This run uses the IHP SG13G2 PDK with a modified .lib file. The gates' delay, capacitance and power values were changed, so the results differ from those of the original IHP SG13G2. The other PDK files (.lef, .gds, wire RC) are unchanged.

[src/rtl/ram_block_summer.sv]
`timescale 1ns/1ps
`default_nettype none
// ============================================================================
//  Module   : ram_block_summer
//  Purpose  : Controller that owns a 128x8 single-port RAM for the duration of
//             one job. On a start request it reads a block of consecutive
//             bytes, accumulates their 16-bit sum, and writes the sum back as
//             two bytes (low byte at dst, high byte at dst+1). A one-cycle
//             done pulse marks completion, and the result stays on sum.
//  Revision : 1.0  initial release
// ----------------------------------------------------------------------------
//  Ports
//    clk       in   clock; every register updates on the rising edge
//    reset     in   synchronous active-high reset
//    start     in   request pulse; only accepted while idle
//    src_addr  in   first byte address of the block (captured on accept)
//    length    in   byte count 0..255 (captured on accept)
//    dst_addr  in   result address; high byte goes to dst_addr+1 (captured)
//    ram_q     in   RAM read data, combinational from ram_addr
//    ram_addr  out  RAM address
//    ram_data  out  RAM write data
//    ram_en    out  RAM write enable; the write lands on the next rising edge
//    busy      out  high whenever a job is in progress
//    done      out  one-cycle completion pulse
//    sum       out  result of the last completed job
// ============================================================================
module ram_block_summer #(
  parameter int ADDR_W = 7,
  parameter int DATA_W = 8,
  parameter int LEN_W  = 8,
  parameter int SUM_W  = 16
) (
  input  logic              clk,
  input  logic              reset,
  input  logic              start,
  input  logic [ADDR_W-1:0] src_addr,
  input  logic [LEN_W-1:0]  length,
  input  logic [ADDR_W-1:0] dst_addr,
  input  logic [DATA_W-1:0] ram_q,
  output logic [ADDR_W-1:0] ram_addr,
  output logic [DATA_W-1:0] ram_data,
  output logic              ram_en,
  output logic              busy,
  output logic              done,
  output logic [SUM_W-1:0]  sum
);

  // --------------------------------------------------------------------------
  // State encoding
  // --------------------------------------------------------------------------
  localparam logic [2:0] S_IDLE  = 3'd0;
  localparam logic [2:0] S_READ  = 3'd1;
  localparam logic [2:0] S_WR_LO = 3'd2;
  localparam logic [2:0] S_WR_HI = 3'd3;
  localparam logic [2:0] S_DONE  = 3'd4;

  // Zero-extension width for adding a RAM byte into the accumulator.
  localparam int PAD_W = SUM_W - DATA_W;

  // --------------------------------------------------------------------------
  // Registers
  // --------------------------------------------------------------------------
  logic [2:0]        state_q, state_d;
  logic [LEN_W-1:0]  idx_q,   idx_d;
  logic [SUM_W-1:0]  acc_q,   acc_d;
  logic [SUM_W-1:0]  sum_q,   sum_d;
  logic [ADDR_W-1:0] src_q,   src_d;
  logic [LEN_W-1:0]  len_q,   len_d;
  logic [ADDR_W-1:0] dst_q,   dst_d;

  // Helper combinational signals
  logic              job_active;
  logic              last_read;
  logic [ADDR_W-1:0] read_addr;
  logic [ADDR_W-1:0] dst_hi_addr;

  // A job is "active" from the first READ cycle up to and including DONE.
  // Reset in this window aborts the job but must not disturb the last result.
  assign job_active = (state_q == S_READ)  || (state_q == S_WR_LO) ||
                      (state_q == S_WR_HI) || (state_q == S_DONE);

  // The index only ever reaches len-1 inside READ, so this compare is safe
  // even though len-1 underflows for len==0 (READ is never entered then).
  assign last_read   = (idx_q == (len_q - LEN_W'(1)));

  // Address arithmetic wraps naturally at the ADDR_W boundary; the index is
  // truncated so blocks longer than the RAM re-read earlier bytes.
  assign read_addr   = src_q + ADDR_W'(idx_q);
  assign dst_hi_addr = dst_q + ADDR_W'(1);

  // --------------------------------------------------------------------------
  // Next-state and datapath
  // --------------------------------------------------------------------------
  always_comb begin
    state_d = state_q;
    idx_d   = idx_q;
    acc_d   = acc_q;
    src_d   = src_q;
    len_d   = len_q;
    dst_d   = dst_q;

    case (state_q)
      S_IDLE: begin
        if (start) begin
          src_d   = src_addr;
          len_d   = length;
          dst_d   = dst_addr;
          acc_d   = '0;
          idx_d   = '0;
          // An empty block skips straight to writing a zero result.
          state_d = (length != '0) ? S_READ : S_WR_LO;
        end
      end

      S_READ: begin
        acc_d = acc_q + {{PAD_W{1'b0}}, ram_q};
        idx_d = idx_q + LEN_W'(1);
        if (last_read) begin
          state_d = S_WR_LO;
        end
      end

      S_WR_LO: begin
        state_d = S_WR_HI;
      end

      S_WR_HI: begin
        state_d = S_DONE;
      end

      S_DONE: begin
        state_d = S_IDLE;
      end

      default: begin
        state_d = S_IDLE;
      end
    endcase
  end

  // Result register: loaded as DONE is entered so that it is already valid
  // in the cycle where done is high. Reset clears it only when no job is in
  // flight; an abort keeps the previous result visible.
  always_comb begin
    sum_d = sum_q;
    if (state_q == S_WR_HI) begin
      sum_d = acc_q;
    end
    if (reset) begin
      sum_d = job_active ? sum_q : '0;
    end
  end

  always_ff @(posedge clk) begin
    if (reset) begin
      state_q <= S_IDLE;
      idx_q   <= '0;
      acc_q   <= '0;
      src_q   <= '0;
      len_q   <= '0;
      dst_q   <= '0;
    end else begin
      state_q <= state_d;
      idx_q   <= idx_d;
      acc_q   <= acc_d;
      src_q   <= src_d;
      len_q   <= len_d;
      dst_q   <= dst_d;
    end
  end

  // Reset behaviour for sum is folded into sum_d above.
  always_ff @(posedge clk) begin
    sum_q <= sum_d;
  end

  // --------------------------------------------------------------------------
  // Moore output decode: RAM-side outputs depend only on registered state,
  // so there is no combinational path from ram_q to any output.
  // --------------------------------------------------------------------------
  always_comb begin
    ram_addr = '0;
    ram_data = '0;
    ram_en   = 1'b0;
    busy     = 1'b1;
    done     = 1'b0;

    case (state_q)
      S_IDLE: begin
        busy = 1'b0;
      end

      S_READ: begin
        ram_addr = read_addr;
      end

      S_WR_LO: begin
        ram_addr = dst_q;
        ram_data = acc_q[DATA_W-1:0];
        ram_en   = 1'b1;
      end

      S_WR_HI: begin
        ram_addr = dst_hi_addr;
        ram_data = acc_q[2*DATA_W-1:DATA_W];
        ram_en   = 1'b1;
      end

      S_DONE: begin
        done = 1'b1;
      end

      default: begin
        busy = 1'b0;
      end
    endcase
  end

  assign sum = sum_q;

endmodule
`default_nettype wire

[config.mk]
export PLATFORM = ihp-sg13g2
export DESIGN_NAME = ram_block_summer
export DESIGN_NICKNAME = d
export VERILOG_FILES = /design/src/rtl/ram_block_summer.sv
export SDC_FILE = /design/constraint.sdc
export NUM_CORES = 1
export LEC_CHECK = 0
export BUFFER_PORTS_ARGS = -buffer_cell sg13g2_buf_2
export CORE_UTILIZATION = 55
export DETAILED_ROUTE_END_ITERATION = 10
export GPL_TIMING_DRIVEN = 0
export LIB_FILES = /design/modified/sg13g2_stdcell_typ_1p20V_25C.lib
export PLACE_DENSITY = 0.78
export SLEW_MARGIN = 25
export SYNTH_ARGS = -nofsm -noshare
export SYNTH_HDL_FRONTEND = slang
export SYNTH_SLANG_ARGS = --single-unit
[constraint.sdc]
create_clock -name clk -period 3.2 [get_ports clk]
set_input_delay 0.48 -clock clk [delete_from_list [all_inputs] [get_ports clk]]
set_output_delay 0.48 -clock clk [all_outputs]
set_load 0.05 [all_outputs]
[ihp-sg13g2_excerpts/config.mk]
# Some lines of ihp-sg13g2/config.mk
# A value set with ?= is a default, which the design's own settings replace.
export DONT_USE_CELLS += \
sg13g2_lgcp_1 \
sg13g2_sighold \
sg13g2_slgcp_1 \
sg13g2_dfrbp_2
export MIN_ROUTING_LAYER    ?= Metal2
export MAX_ROUTING_LAYER    ?= Metal5
[ihp-sg13g2_excerpts/tech.lef]
# Some lines of ihp-sg13g2/lef/sg13g2_tech.lef
LAYER Metal2
  TYPE ROUTING ;
  DIRECTION VERTICAL ;
  PITCH 0.48 ;
  WIDTH 0.20 ;
END Metal2
LAYER Metal3
  TYPE ROUTING ;
  DIRECTION HORIZONTAL ;
  PITCH 0.42 ;
  WIDTH 0.20 ;
END Metal3
LAYER Metal4
  TYPE ROUTING ;
  DIRECTION VERTICAL ;
  PITCH 0.48 ;
  WIDTH 0.20 ;
END Metal4
LAYER Metal5
  TYPE ROUTING ;
  DIRECTION HORIZONTAL ;
  PITCH 0.42 ;
  WIDTH 0.20 ;
END Metal5
# Some lines of ihp-sg13g2/lef/sg13g2_stdcell.lef
SITE CoreSite
  CLASS CORE ;
  SIZE 0.48 BY 3.78 ;
END CoreSite
[ihp-sg13g2_excerpts/setRC.tcl]
# Some lines of ihp-sg13g2/setRC.tcl
# Resistance in kohm and capacitance in pF, per um of wire. Final timing uses extracted values instead.
set_layer_rc -layer Metal2 -resistance 2.53519E-03 -capacitance 1.69121E-04
set_layer_rc -layer Metal3 -resistance 1.54329E-03 -capacitance 1.82832E-04
set_layer_rc -layer Metal4 -resistance 6.31424E-04 -capacitance 1.66454E-04
set_layer_rc -layer Metal5 -resistance 6.84051E-04 -capacitance 8.57431E-05
set_wire_rc -signal -resistance 2.07259E-03 -capacitance 1.73072E-04
set_wire_rc -clock -resistance 2.48603E-03 -capacitance 1.44812E-04
[ihp-sg13g2_excerpts/modified/cells.lib]
/* modified .lib: these are not the original PDK's values */
/* An excerpt, not the whole library; the values are the modified ones that the flow read. It holds,
   for a selection of cell families, the type with the most total area after synthesis of run 1. It
   also covers part of the worst setup path after synthesis of run 1. Some of that path's arcs have
   their delay table, with only the index points near the path's slews and loads. Of an arc's
   conditions, only those that set its delay on the path are kept. Further tables are examples, with
   their first few index points only. Everything else is left out. */
/* /design/modified/sg13g2_stdcell_typ_1p20V_25C.lib (modified) */
library (sg13g2_stdcell_typ_1p20V_25C) {
  delay_model : table_lookup;
  capacitive_load_unit (1,pf);
  leakage_power_unit : "1pW";
  time_unit : "1ns";
  voltage_unit : "1V";
  nom_voltage : 1.2;
  power_lut_template (POWER_7x7ds1) {
    variable_1 : input_transition_time;
    variable_2 : total_output_net_capacitance;
  }
  lu_table_template (TIMING_DELAY_7x7ds1) {
    variable_1 : input_net_transition;
    variable_2 : total_output_net_capacitance;
  }
  power_lut_template (passive_POWER_7x1ds1) {
    variable_1 : input_transition_time;
  }
  cell (sg13g2_a21oi_1) {
    area : 9.072;
    cell_leakage_power : 177.439;
    pin (Y) {
      direction : "output";
      function : "!((A1*A2)+B1)";
      internal_power () {
        related_pin : "B1";
        rise_power (POWER_7x7ds1) {
          index_1 ("0.0186, 0.0966, 0.174");
          index_2 ("0.001, 0.0234");
          values ( \
            "0.00127877, 0.00153391", \
            "0.00124488, 0.00139201", \
            "0.00133269, 0.00134835" \
          );
        }
      }
    }
    pin (A1) {
      direction : "input";
      capacitance : 0.00210974;
      rise_capacitance : 0.00209014;
      fall_capacitance : 0.00212934;
    }
    pin (A2) {
      direction : "input";
      capacitance : 0.00213464;
      rise_capacitance : 0.00216707;
      fall_capacitance : 0.00210221;
    }
    pin (B1) {
      direction : "input";
      capacitance : 0.0020148;
      rise_capacitance : 0.00206416;
      fall_capacitance : 0.00196545;
    }
  }
  cell (sg13g2_a221oi_1) {
    area : 14.5152;
    pin (Y) {
      direction : "output";
      function : "!((A1*A2)+(B1*B2)+C1)";
      timing () {
        related_pin : "A2";
        timing_sense : negative_unate;
        timing_type : combinational;
        when : "(A1 * !B1 * !B2 * !C1)";
        cell_fall (TIMING_DELAY_7x7ds1) {
          index_1 ("0.0186, 0.0966");
          index_2 ("0.001, 0.0234");
          values ( \
            "0.0805958, 0.22676", \
            "0.129054, 0.281285" \
          );
        }
      }
    }
    pin (A1) {
      direction : "input";
      capacitance : 0.00207658;
      rise_capacitance : 0.00205887;
      fall_capacitance : 0.00209429;
    }
    pin (A2) {
      direction : "input";
      capacitance : 0.00210173;
      rise_capacitance : 0.00213553;
      fall_capacitance : 0.00206793;
    }
    pin (B1) {
      direction : "input";
      capacitance : 0.00204717;
      rise_capacitance : 0.00204135;
      fall_capacitance : 0.00205299;
    }
    pin (B2) {
      direction : "input";
      capacitance : 0.00211441;
      rise_capacitance : 0.00215967;
      fall_capacitance : 0.00206916;
    }
    pin (C1) {
      direction : "input";
      capacitance : 0.00199913;
      rise_capacitance : 0.00205336;
      fall_capacitance : 0.0019449;
    }
  }
  cell (sg13g2_and2_1) {
    area : 9.072;
    cell_leakage_power : 166.508;
    pin (X) {
      direction : "output";
      function : "(A*B)";
      timing () {
        related_pin : "A";
        timing_sense : positive_unate;
        timing_type : combinational;
        cell_rise (TIMING_DELAY_7x7ds1) {
          index_1 ("0.0186, 0.0966");
          index_2 ("0.001, 0.0234");
          values ( \
            "0.103424, 0.210728", \
            "0.15364, 0.262462" \
          );
        }
      }
    }
    pin (A) {
      direction : "input";
      capacitance : 0.0020849;
      rise_capacitance : 0.00208638;
      fall_capacitance : 0.00208341;
    }
    pin (B) {
      direction : "input";
      capacitance : 0.00207962;
      rise_capacitance : 0.00212339;
      fall_capacitance : 0.00203585;
    }
  }
  cell (sg13g2_buf_1) {
    area : 7.2576;
    cell_leakage_power : 209.602;
    pin (X) {
      direction : "output";
      function : "A";
      timing () {
        related_pin : "A";
        timing_sense : positive_unate;
        timing_type : combinational;
        cell_rise (TIMING_DELAY_7x7ds1) {
          index_1 ("0.0186, 0.0966");
          index_2 ("0.001, 0.0234, 0.039");
          values ( \
            "0.0700783, 0.162594, 0.224036", \
            "0.116994, 0.210411, 0.271954" \
          );
        }
      }
    }
    pin (A) {
      direction : "input";
      capacitance : 0.00167491;
      rise_capacitance : 0.00169662;
      fall_capacitance : 0.0016532;
    }
  }
  cell (sg13g2_dfrbpq_1) {
    area : 48.9888;
    cell_leakage_power : 949.56;
    pin (Q) {
      direction : "output";
      function : "IQ";
      timing () {
        related_pin : "CLK";
        timing_sense : non_unate;
        timing_type : rising_edge;
        cell_rise (TIMING_DELAY_7x7ds1) {
          index_1 ("0.0186, 0.0966, 0.174");
          index_2 ("0.001, 0.0234");
          values ( \
            "0.243847, 0.345627", \
            "0.302457, 0.405135", \
            "0.342501, 0.44499" \
          );
        }
      }
    }
    pin (CLK) {
      direction : "input";
      capacitance : 0.00252041;
      rise_capacitance : 0.00270211;
      fall_capacitance : 0.00230842;
      internal_power () {
        rise_power (passive_POWER_7x1ds1) {
          index_1 ("0.0186, 0.0966, 0.174");
          values ( \
            "0.00618621, 0.00596988, 0.00598466" \
          );
        }
      }
    }
    pin (D) {
      direction : "input";
      capacitance : 0.00129185;
      rise_capacitance : 0.00128267;
      fall_capacitance : 0.00130105;
    }
    pin (RESET_B) {
      direction : "input";
      capacitance : 0.00462886;
      rise_capacitance : 0.0046379;
      fall_capacitance : 0.00462133;
    }
    ff (IQ,IQN) {
      clear : "RESET_B'";
      clocked_on : "CLK";
      next_state : "D";
    }
  }
  cell (sg13g2_inv_1) {
    area : 5.4432;
    cell_leakage_power : 89.4645;
    pin (Y) {
      direction : "output";
      function : "!(A)";
      timing () {
        related_pin : "A";
        timing_sense : negative_unate;
        timing_type : combinational;
        cell_rise (TIMING_DELAY_7x7ds1) {
          index_1 ("0.0186, 0.0966");
          index_2 ("0.001, 0.0234");
          values ( \
            "0.0255002, 0.105272", \
            "0.0493934, 0.15795" \
          );
        }
      }
    }
    pin (A) {
      direction : "input";
      capacitance : 0.00200722;
      rise_capacitance : 0.00204344;
      fall_capacitance : 0.001971;
    }
  }
  cell (sg13g2_mux2_1) {
    area : 18.144;
    cell_leakage_power : 450.8;
    pin (X) {
      direction : "output";
      function : "(!S*A0)+(S*A1)";
      timing () {
        related_pin : "A0";
        timing_sense : positive_unate;
        timing_type : combinational;
        cell_rise (TIMING_DELAY_7x7ds1) {
          index_1 ("0.0186, 0.0966");
          index_2 ("0.001, 0.0234, 0.039");
          values ( \
            "0.142305, 0.26951, 0.349466", \
            "0.206274, 0.334077, 0.414208" \
          );
        }
      }
    }
    pin (A0) {
      direction : "input";
      capacitance : 0.00236347;
      rise_capacitance : 0.00239956;
      fall_capacitance : 0.00232737;
    }
    pin (A1) {
      direction : "input";
      capacitance : 0.00245192;
      rise_capacitance : 0.00248787;
      fall_capacitance : 0.00241597;
    }
    pin (S) {
      direction : "input";
      capacitance : 0.00429276;
      rise_capacitance : 0.0043321;
      fall_capacitance : 0.00425343;
    }
  }
  cell (sg13g2_nand2_1) {
    area : 7.2576;
    cell_leakage_power : 107.244;
    pin (Y) {
      direction : "output";
      function : "!(A*B)";
      timing () {
        related_pin : "A";
        timing_sense : negative_unate;
        timing_type : combinational;
        cell_rise (TIMING_DELAY_7x7ds1) {
          index_1 ("0.0186, 0.0966, 0.174");
          index_2 ("0.001, 0.0234");
          values ( \
            "0.0352129, 0.134633", \
            "0.0677437, 0.200745", \
            "0.0839779, 0.253127" \
          );
        }
      }
      internal_power () {
        related_pin : "B";
        rise_power (POWER_7x7ds1) {
          index_1 ("0.0186, 0.0966, 0.174");
          index_2 ("0.001, 0.0234, 0.039");
          values ( \
            "0.00126598, 0.00136173, 0.00134571", \
            "0.00116697, 0.00127338, 0.00127676", \
            "0.00124248, 0.00123336, 0.00125745" \
          );
        }
      }
    }
    pin (A) {
      direction : "input";
      capacitance : 0.00230874;
      rise_capacitance : 0.00234211;
      fall_capacitance : 0.00227538;
    }
    pin (B) {
      direction : "input";
      capacitance : 0.0023825;
      rise_capacitance : 0.00247682;
      fall_capacitance : 0.00228816;
    }
  }
  cell (sg13g2_nor2_1) {
    area : 7.2576;
    cell_leakage_power : 145.116;
    pin (Y) {
      direction : "output";
      function : "!(A+B)";
    }
    pin (A) {
      direction : "input";
      capacitance : 0.00264539;
      rise_capacitance : 0.0026206;
      fall_capacitance : 0.00267019;
    }
    pin (B) {
      direction : "input";
      capacitance : 0.00253958;
      rise_capacitance : 0.00260371;
      fall_capacitance : 0.00247545;
    }
  }
  cell (sg13g2_nor4_1) {
    area : 10.8864;
    pin (Y) {
      direction : "output";
      function : "!(A+B+C+D)";
      timing () {
        related_pin : "B";
        timing_sense : negative_unate;
        timing_type : combinational;
        cell_rise (TIMING_DELAY_7x7ds1) {
          index_1 ("0.0966, 0.174");
          index_2 ("0.001, 0.0234, 0.039");
          values ( \
            "0.244863, 0.727393, 1.05831", \
            "0.275031, 0.7652, 1.09681" \
          );
        }
      }
    }
    pin (A) {
      direction : "input";
      capacitance : 0.00259847;
      rise_capacitance : 0.00256859;
      fall_capacitance : 0.00262835;
    }
    pin (B) {
      direction : "input";
      capacitance : 0.00261261;
      rise_capacitance : 0.00260467;
      fall_capacitance : 0.00262054;
    }
    pin (C) {
      direction : "input";
      capacitance : 0.00258593;
      rise_capacitance : 0.00259797;
      fall_capacitance : 0.00257388;
    }
    pin (D) {
      direction : "input";
      capacitance : 0.00246435;
      rise_capacitance : 0.00254428;
      fall_capacitance : 0.00238444;
    }
  }
  cell (sg13g2_o21ai_1) {
    area : 9.072;
    cell_leakage_power : 203.89;
    pin (Y) {
      direction : "output";
      function : "!((A1+A2)*B1)";
      timing () {
        related_pin : "A1";
        timing_sense : negative_unate;
        timing_type : combinational;
        cell_fall (TIMING_DELAY_7x7ds1) {
          index_1 ("0.3294, 0.6408, 1.263");
          index_2 ("0.001, 0.0234, 0.039");
          values ( \
            "0.124846, 0.285095, 0.369545", \
            "0.154103, 0.367873, 0.470253", \
            "0.186745, 0.485107, 0.619007" \
          );
        }
      }
    }
    pin (A1) {
      direction : "input";
      capacitance : 0.00354013;
      rise_capacitance : 0.00363739;
      fall_capacitance : 0.00344287;
    }
    pin (A2) {
      direction : "input";
      capacitance : 0.00350763;
      rise_capacitance : 0.00370392;
      fall_capacitance : 0.00331134;
    }
    pin (B1) {
      direction : "input";
      capacitance : 0.00337011;
      rise_capacitance : 0.0034646;
      fall_capacitance : 0.00327562;
    }
  }
  cell (sg13g2_or2_1) {
    area : 9.072;
    cell_leakage_power : 176.938;
    pin (X) {
      direction : "output";
      function : "(A+B)";
      timing () {
        related_pin : "A";
        timing_sense : positive_unate;
        timing_type : combinational;
        cell_rise (TIMING_DELAY_7x7ds1) {
          index_1 ("0.0186, 0.0966");
          index_2 ("0.001, 0.0234");
          values ( \
            "0.0884957, 0.192075", \
            "0.146843, 0.251244" \
          );
        }
      }
    }
    pin (A) {
      direction : "input";
      capacitance : 0.00185156;
      rise_capacitance : 0.00184448;
      fall_capacitance : 0.00185864;
    }
    pin (B) {
      direction : "input";
      capacitance : 0.00172284;
      rise_capacitance : 0.00176172;
      fall_capacitance : 0.00168395;
    }
  }
  cell (sg13g2_tiehi) {
    area : 7.2576;
    cell_leakage_power : 96.3897;
    pin (L_HI) {
      direction : "output";
      function : "1";
    }
  }
  cell (sg13g2_xnor2_1) {
    area : 14.5152;
    cell_leakage_power : 186.976;
    pin (Y) {
      direction : "output";
      function : "!(A^B)";
      timing () {
        related_pin : "A";
        timing_sense : non_unate;
        timing_type : combinational;
        cell_fall (TIMING_DELAY_7x7ds1) {
          index_1 ("0.0966, 0.174, 0.3294");
          index_2 ("0.001, 0.0234, 0.039");
          values ( \
            "0.0779281, 0.182338, 0.248249", \
            "0.0969012, 0.214531, 0.283026", \
            "0.123102, 0.267825, 0.344156" \
          );
        }
      }
    }
    pin (A) {
      direction : "input";
      capacitance : 0.00466609;
      rise_capacitance : 0.00469363;
      fall_capacitance : 0.00463854;
    }
    pin (B) {
      direction : "input";
      capacitance : 0.0042233;
      rise_capacitance : 0.00424098;
      fall_capacitance : 0.00420562;
    }
  }
}
(results with the modified .lib)
* After elaboration in Yosys (flattened, before gate mapping)
Index checks and enable logic that the tools add are counted.
** Word-level totals
- Input bits :: 33
- Flip-flop bits (word level) :: 65
- Logic and storage cells :: 49
- Output and inout bits :: 34
** Operators by class
- Equal/unequal tests :: 8
- Muxes and demuxes :: 16
- Add/subtract/negate cells :: 5
- Reduce and logical (&&, ||, !) cells :: 13
** Operators by type and width (number)
- $mux 16 :: 4
- $pmux 16 s2 :: 1
- $pmux 8 s2 :: 2
- $pmux 7 s3 :: 1
- $add 16x8->16 :: 1
- $pmux 3 s4 :: 1
- $add 8x1->8 const B :: 1
- $eq 8x8->1 :: 1
- $mux 8 :: 1
- $reduce_and 2->1 :: 4
- $reduce_bool 8->1 :: 1
- $sub 8x1->8 const B :: 1
- $add 7x1->7 const B :: 1
- $add 7x7->7 :: 1
- $eq 3x2->1 const B :: 2
- $mux 3 :: 2
- $ne 2x2->1 const B :: 3
- $reduce_bool 2->1 :: 2
- $reduce_or 4->1 :: 1
- $eq 3x1->1 const B :: 1
- $eq 3x3->1 const B :: 1
- $logic_not 3->1 :: 1
- $logic_or 1x1->1 :: 3
- $mux 1 :: 3
- 2 further kinds :: 2

* Depth between registers and ports, before layout
Gate-level depths: netlist of run 1.
- Word-level depth :: 6
- Gate-level depth with buffers :: 9
- Depth with buffers taken out :: 7

* Worst setup path before layout of run 1
OpenSTA, ideal clock, no wires.
- Kind :: flip-flop to output port
- From :: register idx_q[0]
- To :: output port ram_addr[6]
- Data arrival time :: 2.038 ns
- Data required time :: 2.720 ns
- Stages on the path, launching flop included :: 10
- Buffers on the path :: 2
- Slack :: 0.682 ns
- Path through :: dfrbpq_1 > buf_4 > and2_1 > buf_1 > a221oi_1 > nor4_1 > o21ai_1 > a21oi_1 > xnor2_1 > o21ai_1
** Between the ends
- Cells in the longest elaborated chain, start to end :: 2
** RTL lines
- from (decl) :: RTL line 64 : logic [LEN_W-1:0] idx_q, idx_d;
- from (signal assigned) :: RTL line 164 : idx_q <= idx_d;
- $add 7x7->7 :: RTL line 88 : assign read_addr = src_q + ADDR_W'(idx_q);
- $pmux 7 s3 :: RTL line 188 : case (state_q)
- to (decl) :: RTL line 40 : output logic [ADDR_W-1:0] ram_addr,
No other way between the ends.

* Worst setup path in the final report of run 1
- From :: register state_q[0]
- To :: register sum_q[9], in the netlist sum[9]
** Between the ends
- Cells in the longest elaborated chain, start to end :: 6
- Elaborated cells between the ends (all ways) :: 10
- Classes of those cells :: 5 x eq/ne; 5 x reduce/logical
** RTL lines
- from (decl) :: RTL line 63 : logic [2:0] state_q, state_d;
- from (signal assigned) :: RTL line 163 : state_q <= state_d;
- $eq 3x1->1 / $eq 3x2->1 (equally long branches) :: RTL line 79 : assign job_active = (state_q == S_READ) || (state_q == S_WR_LO) ||
- $logic_or 1x1->1 (2 in a row) :: RTL line 79
- $logic_or 1x1->1 :: RTL line 80 : (state_q == S_WR_HI) || (state_q == S_DONE);
- $ne 2x2->1 (no line)
- $reduce_and 2->1 (no line) *
- to (signal assigned) :: RTL line 174 : sum_q <= sum_d;
- to (decl) :: RTL line 66 : logic [SUM_W-1:0] sum_q, sum_d;
Mark *: on every way between the ends. The rest lies on a longest branch, timed or not.
A chain may end at the register's enable or synchronous reset.

* Use of the excerpt's cells after synthesis of run 1
** Cells by type
- dfrbpq_1 :: number 65, area 3184.3 um^2
- nand2_1 :: number 92, area 667.7 um^2
- a21oi_1 :: number 58, area 526.2 um^2
- nor2_1 :: number 41, area 297.6 um^2
- xnor2_1 :: number 20, area 290.3 um^2
- o21ai_1 :: number 31, area 281.2 um^2
- buf_1 :: number 35, area 254.0 um^2
- inv_1 :: number 34, area 185.1 um^2
- and2_1 :: number 12, area 108.9 um^2
- mux2_1 :: number 6, area 108.9 um^2
- or2_1 :: number 10, area 90.7 um^2
- a221oi_1 :: number 4, area 58.1 um^2
- nor4_1 :: number 5, area 54.4 um^2
- tiehi :: number 1, area 7.3 um^2
- types not in the excerpt (20) :: number 139, area 1642.9 um^2
- total :: number 553, area 7757.4 um^2

* Cell delays on the worst setup path before layout of run 1
OpenSTA, ideal clock, no wires.
** Start of the path
- Kind :: flip-flop to output port
- Clock arrival at the launching flip-flop :: 0.0000 ns
** Arcs
- dfrbpq_1 :: arc CLK -> Q, transitions rise -> rise, input transition 0.0000 ns, fanout 1, load capacitance 0.0029 pF, arc delay 0.2383 ns
- buf_4 :: arc A -> X, transitions rise -> rise, input transition 0.0379 ns, fanout 9, load capacitance 0.0228 pF, arc delay 0.1397 ns
- and2_1 :: arc A -> X, transitions rise -> rise, input transition 0.0572 ns, fanout 1, load capacitance 0.0017 pF, arc delay 0.1316 ns
- buf_1 :: arc A -> X, transitions rise -> rise, input transition 0.0355 ns, fanout 4, load capacitance 0.0110 pF, arc delay 0.1214 ns
- a221oi_1 :: arc A2 -> Y, transitions rise -> fall, input transition 0.0772 ns, fanout 1, load capacitance 0.0026 pF, arc delay 0.1279 ns
- nor4_1 :: arc B -> Y, transitions fall -> rise, input transition 0.1009 ns, fanout 2, load capacitance 0.0083 pF, arc delay 0.4046 ns
- o21ai_1 :: arc A1 -> Y, transitions rise -> fall, input transition 0.3667 ns, fanout 3, load capacitance 0.0074 pF, arc delay 0.1758 ns
- a21oi_1 :: arc A1 -> Y, transitions fall -> rise, input transition 0.1167 ns, fanout 1, load capacitance 0.0047 pF, arc delay 0.1456 ns
- xnor2_1 :: arc A -> Y, transitions rise -> fall, input transition 0.1030 ns, fanout 1, load capacitance 0.0033 pF, arc delay 0.0904 ns
- o21ai_1 :: arc A2 -> Y, transitions fall -> rise, input transition 0.0479 ns, fanout 1, load capacitance 0.0500 pF, arc delay 0.4624 ns
** End of the path
- Data arrival time :: 2.0378 ns
- Data required time :: 2.7200 ns
- Slack :: 0.6822 ns

(results with the modified .lib)
==> out/results.ini, run 1 <==
[floorplan]
nWellTaps=0
io_pins=67
die_h_um=154
core_um2=13800
initial_utilization=0.561
core.rowCount=31
die_w_um=154
fp.dieArea_um2=23600

[drt]
ant_nets=0
drt-pass1-iter-count=5
routedWlPerCell_um=23.4
num_vias=4342
post-route-drc-count=0
via_per_inst=5.84
routed_wl_um=17400
drtIter0Drc=398

[sta]
skew_ns=0.00777
hold_viol=0
max_slew.worst_pin.slew_ns=0.556
min_period_over_period=0.945
setup_violations=0
layout_min_cycle_time_ns=3.02
slew_headroom=0.778
drv_fanout=1
fmax_ghz=0.331
whs_ns=0.298
slew_viol_final=0

[grt]
overflow=0
antenna_found_initial=0
grt_pass1_wl_um=27800
first_global_vias=4212
grt_max_degree=17
grt_use_total=0.103

[cells_and_area]
final_util=0.709
diodes=0
nets=764
syn2layout_area_growth_pct=26.5
final_cell_mix=nand2_1 (91), buf_2 (71), dfrbpq_1 (65), tiehi (65)
drive_above_1_share=0.188
layout_commonest_cell=nand2_1

[power]
power_frac_seq=0.454
p_sw_mw=0.411
cellInternalPower_mw=1.01
power.leakage_nw=516
peakVddDrop_mv=2.13
swShare=0.288
power.density_nw_per_um2=145
p_comb_frac=0.169
pwr-share-clk=0.376

[yosys]
synthesis.area_um2=7760
yosysUniqueCellTypes=34
synth-seq-cells=65
syn_area_per_cell_um2=14.0
ys_seq_area_frac=0.410
netlist_instances=553
yosys_warnings=1

[placed_design]
dp.final_hpwl_um=13500
numPortBuffers=62
place_congestion=0.514

[critical_path]
crit_path_end_kind=register
critical-path-top-delay-family=buffers and inverters
path_buf_inv=9
crit_slowest_cell=nor2_2
worst-endpoint-required_ns=3.45
cp_max_fo=8
cp.depth=12
crit_top_cell=buf_1
crit_chain=buf_8 -> buf_2 -> inv_1 -> buf_1 -> nor3_1 -> buf_2 -> buf_1 -> nor2_2 -> buf_1 -> buf_1 -> a22oi_1 -> inv_1
r2r_cells=12
arrival_ns=3.28
worstSetupPathType=register to register
start_kind=register
cp_slowest_stage_delay_ns=0.46

[hold_path]
hold_depth=3
min_path_type=input port to register

[clocking]
clock_latency_ns=0.44
cts_htree_levels=4
cts_tree=built
cts.sinks=65
clkTransAtPathRegs_ns=0.05
clk_path_buf_depth=2
cts_buffers=17
root_buffer=buf_4
ctsHoldBuffers=0

[job]
drv_cap=0

[status]
status=finished, violations left
violations=fanout limit

what timing repair did:
| action | 4_1_cts | 5_1_grt |
|---|---|---|
| endpoints found under the setup margin | 5 | 13 |
| setup buffers | 1 | 4 |
| pin swaps | 1 | 7 |
| gates resized for setup | 21 | 13 |
synthesized netlist by cell type, drive strengths merged:
cell	n	area [um2]
nand2	93	679
and4	2	29.0
nand2b	3	27.2
a21o	10	127
and2	12	109
inv	34	185
and3	2	25.4
xor2	12	174
or3	5	65.3
xnor2	20	290
a22oi	26	282
a221oi	4	58.1
or2	11	102
nor4	7	98.0
nand3b	5	63.5
nor2	44	330
nand4	8	87.1
nor3	11	99.8
o21ai	31	281
mux2	6	109
dfrbpq	65	3180
a21oi	58	526
buf	58	591
tiehi	1	7.26
nand3	18	163
nor2b	7	63.5
state kept, by name, indices dropped and copies added, names as in the netlist:
signal and count:
dst_q 7, acc_q 16, sum 16, idx_q 8
len_q 8, src_q 7, state_q 3
cells by family (layout without fill, tap and decap cells):
| group | after synthesis | in the layout | share of synthesized area |
|---|---|---|---|
| compound gates | 129 | 129 | 0.164 |
| buf+inv | 92 | 219 | 0.100 |
| mux | 6 | 6 | 0.0140 |
| simple gates | 228 | 228 | 0.250 |
| xor+xnor | 32 | 32 | 0.0599 |
| flops | 65 | 65 | 0.410 |
| other cells | 1 | 65 | 0.000936 |
worst reg2reg max path, stage by stage, from the launching register on:
cell and delay (ns):
dfrbpq_1 0.30, buf_8 0.12, buf_2 0.17, inv_1 0.12, buf_1 0.28, nor3_1 0.17, buf_2 0.17, buf_1 0.26
nor2_2 0.46, buf_1 0.28, buf_1 0.28, a22oi_1 0.17, inv_1 0.07
cell type report:
class                      instances  area (um2)
buffer                            56         591
clock buffer                      32         610
fill                             708        4020
inverter                          34         185
multi-input combinational        395        3810
sequential                        65        3180
tie                               65         472
timing repair buffer              97         958
power by group through the flow:
stage	clock network, mW	registers, mW	logic [mW]
floorplan	0	0.655	0.149
finish	0.536	0.647	0.241
global placement	0	0.655	0.206
CTS	0.545	0.647	0.233
global route	0.586	0.649	0.272
detailed placement	0	0.656	0.226
layer usage:
metal / vias up / routed length, um / track usage / share of wire
Metal1: 2207 / - / - / -
Metal2: 1895 / 8760 / 0.268 / 0.50
Metal3: 228 / 7210 / 0.155 / 0.41
Metal4: 12 / 1330 / 0.00349 / 0.076
Metal5: - / 121 / 0 / 0.0069
per-stage QoR:
stage / TNS (ns) / setup slack [ns] / instances / cell area [um2] / power [mW]
3_3_place_gp: 0 / 0.429 / 679 / 8790 / 0.861
6_report: 0 / 0.176 / 744 / 9810 / 1.42
3_5_place_dp: -0.381 / -0.151 / 709 / 9000 / 0.882
5_1_grt: -0.0570 / -0.0273 / 744 / 9810 / 1.51
2_1_floorplan: 0 / 0.682 / 617 / 8220 / 0.803
4_1_cts: 0 / 0.0179 / 742 / 9730 / 1.42
final timing paths:
check                                 to   startpoint  slack, ns
worst max-delay path              sum[9]   state_q[0]       0.18
worst min-delay path            src_q[0]  src_addr[0]       0.30
worst max register to register    sum[9]   state_q[0]       0.18
worst min register to register   sum[13]      sum[13]       0.46
Power figures use the tool's default switching activity.
==> run 2: changes to the inputs <==
Settings changed: CORE_UTILIZATION 55 to 60, PLACE_DENSITY 0.78 to 0.84.
(results with the modified .lib)
==> run 2 against run 1 <==
Against the previous run: the run still ends with fanout limit unresolved; die area is 6.5% lower; non-clock buffer count rose by 4; worst setup slack worse by 0.060 ns; utilization up 8.6 points; sequential power is essentially flat; count of clock-buffer cells in the layout unchanged; clock power is 1% lower; largest power group unchanged; via count grew 0.41%; combinational power is 2% higher; flip-flop and latch count is the same; global-route usage up 0.74 points; clock skew is 0.0027 ns lower.
==> out/results.ini, run 2 (synthesized netlist as in run 1, its figures left out) <==
[drt]
ant_nets=0  ; unchanged
dr_wl_metal4_um=1080  ; -19%
drt-pass1-iter-count=4  ; -1
via_per_inst=5.83  ; -0.12%
routedWlPerCell_um=23.3  ; -0.47%
post-route-drc-count=0  ; unchanged
routed_wl_um=17400  ; about the same
drtIter0Drc=308  ; -23%
dr_wl_metal3_um=7420  ; +2.9%
wirelength_metal2_um=8870  ; +1.3%
top_layer_used=Metal5
num_vias=4360  ; +0.41%

[grt]
antenna_found_initial=0  ; unchanged
grt_pass1_wl_um=27500  ; -0.78%
first_global_vias=4216  ; +0.095%
overflow=0  ; unchanged
grt_use_total=0.110  ; +0.00738
grt_max_degree=17  ; unchanged

[floorplan]
initial_utilization=0.625  ; +0.0641
die_w_um=149  ; -3.3%
fp.dieArea_um2=22100  ; -6.5%
io_pins=67  ; unchanged
nWellTaps=0  ; unchanged
core_um2=12400  ; -10%
core.rowCount=29  ; -6.5%
die_h_um=149  ; -3.3%

[clocking]
cts_htree_levels=4  ; unchanged
ctsHoldBuffers=0  ; unchanged
cts_buffers=17  ; unchanged
cts_tree=built
clk_path_buf_depth=2  ; unchanged
clock_latency_ns=0.44  ; about the same
cts.sinks=65  ; unchanged
root_buffer=buf_4
clkTransAtPathRegs_ns=0.05  ; about the same

[sta]
drv_fanout=1  ; unchanged
min_period_over_period=0.964  ; +0.0187
max_slew.worst_pin.slew_ns=0.585  ; +0.0289 ns
hold_viol=0  ; unchanged
fmax_ghz=0.324  ; -1.9%
skew_ns=0.00506  ; -0.00270 ns
slew_viol_final=0  ; unchanged
setup_tns_ns=0  ; unchanged
setup_slack_ns=0.116  ; -0.0600 ns
layout_min_cycle_time_ns=3.08  ; +0.0600 ns
setup_violations=0  ; unchanged
slew_headroom=0.767  ; -0.0115
rsz0062_at_grt=true

[power]
pwr-share-clk=0.371  ; -0.005
cellInternalPower_mw=1.01  ; +0.11%
p_sw_mw=0.407  ; -0.93%
power_frac_seq=0.456  ; +0.002
total_power_mw=1.42  ; -0.20%
power.leakage_nw=386  ; -25%
swShare=0.286  ; -0.00211
power.density_nw_per_um2=144  ; -0.88%
peakVddDrop_mv=2.55  ; +20%
p_comb_frac=0.173  ; +0.004

[critical_path]
cp_slowest_stage_delay_ns=0.30  ; -0.16 ns
cp_max_fo=3  ; -5
r2r_setup_slack_ns=0.23  ; +0.05 ns
arrival_ns=2.60  ; -0.68 ns
reg2reg_from=state_q[0]
crit_chain=buf_2 -> buf_8 -> or2_1 -> a221oi_1 -> nor4_2 -> buf_2 -> o21ai_1 -> a21oi_2 -> xnor2_1 -> o21ai_1 -> buf_8
r2r_cells=12  ; unchanged
worstSetupPathType=register to output pin
crit_path_end_kind=output pin
crit_slowest_cell=a221oi_1
worstReg2RegEnd=sum[11]
start_kind=register
worst-endpoint-required_ns=2.72  ; -0.73 ns

[cells_and_area]
nets=768  ; +0.52%
drive_above_1_share=0.194  ; +0.00568
layout_commonest_cell=nand2_1
final_cell_mix=nand2_1 (91), buf_2 (71), tiehi (65), dfrbpq_1 (64), buf_1 (59)
fin_area_um2=9880  ; +0.68%
diodes=0  ; unchanged
syn2layout_area_growth_pct=27.4

[hold_path]
hold_depth=3  ; unchanged
min_path_type=input port to register
hp-start=src_addr[4]
min_to=src_q[4]

[status]
violations=fanout limit
status=finished, violations left

[job]
drv_cap=0  ; unchanged

[placed_design]
post_dp_cell_area_um2=9000  ; unchanged
pre_cts_ws_ns=-0.147  ; +0.00459 ns
place_congestion=0.525  ; +2.1%
numPortBuffers=62  ; unchanged
dp.final_hpwl_um=13400  ; -0.69%

run 2: critical path, delay by kind of cell, from the launching register on:
kind / cells / cell delay [ns]
and+or+nand+nor: 2 / 0.37
DFF: 1 / 0.27
xor gates and xnor gates: 1 / 0.12
buffers and inverters: 4 / 0.58
AOI/OAI and AO/OA: 4 / 0.82
run 2: metrics by stage:
| step | cells | utilization | hold slack (ns) |
|---|---|---|---|
| floorplan | 617 | - | 0.434 |
| finish | 748 | 0.796 | 0.293 |
| global route | 748 | 0.796 | 0.264 |
| global placement | 679 | 0.707 | 0.433 |
| detailed placement | 709 | 0.725 | 0.441 |
| CTS | 743 | 0.783 | 0.283 |
run 2: repair_timing:
action	4_1_cts	5_1_grt
setup buffers	2	8
pin swaps	3	11
resized for setup	20	20
endpoints found under the setup margin	5	8
run 2: cell type report:
type	instances	area, um2
clock buffers	32	610
inverters	34	185
fillers	534	2540
flip-flops and latches	65	3190
repair buffers	102	1010
multi-input cells	395	3820
plain buffers	55	601
tie cells	65	472
run 2: metal layers:
layer | up-vias | global-route usage
Metal1 | 2212 | -
Metal2 | 1931 | 0.282
Metal3 | 212 | 0.169
Metal4 | 5 | 0.00292
Metal5 | - | 0
run 2: power by group through the flow:
stage | Sequential (mW) | Clock, mW | Combinational (mW)
CTS | 0.647 | 0.537 | 0.232
finish | 0.648 | 0.528 | 0.245
floorplan | 0.655 | 0 | 0.149
detailed placement | 0.657 | 0 | 0.225
global placement | 0.655 | 0 | 0.205
global route | 0.650 | 0.575 | 0.274
run 2: worst max-delay path by stage:
stage,from,endpoint,slack [ns],cells after the start
finish,idx_q[1],ram_addr[6],0.12,11
global route,idx_q[2],ram_addr[6],-0.02,11
global placement,idx_q[0],ram_addr[6],0.41,10
CTS,state_q[1],ram_addr[3],0.01,13
floorplan,idx_q[0],ram_addr[6],0.68,9
detailed placement,state_q[1],ram_addr[4],-0.15,13
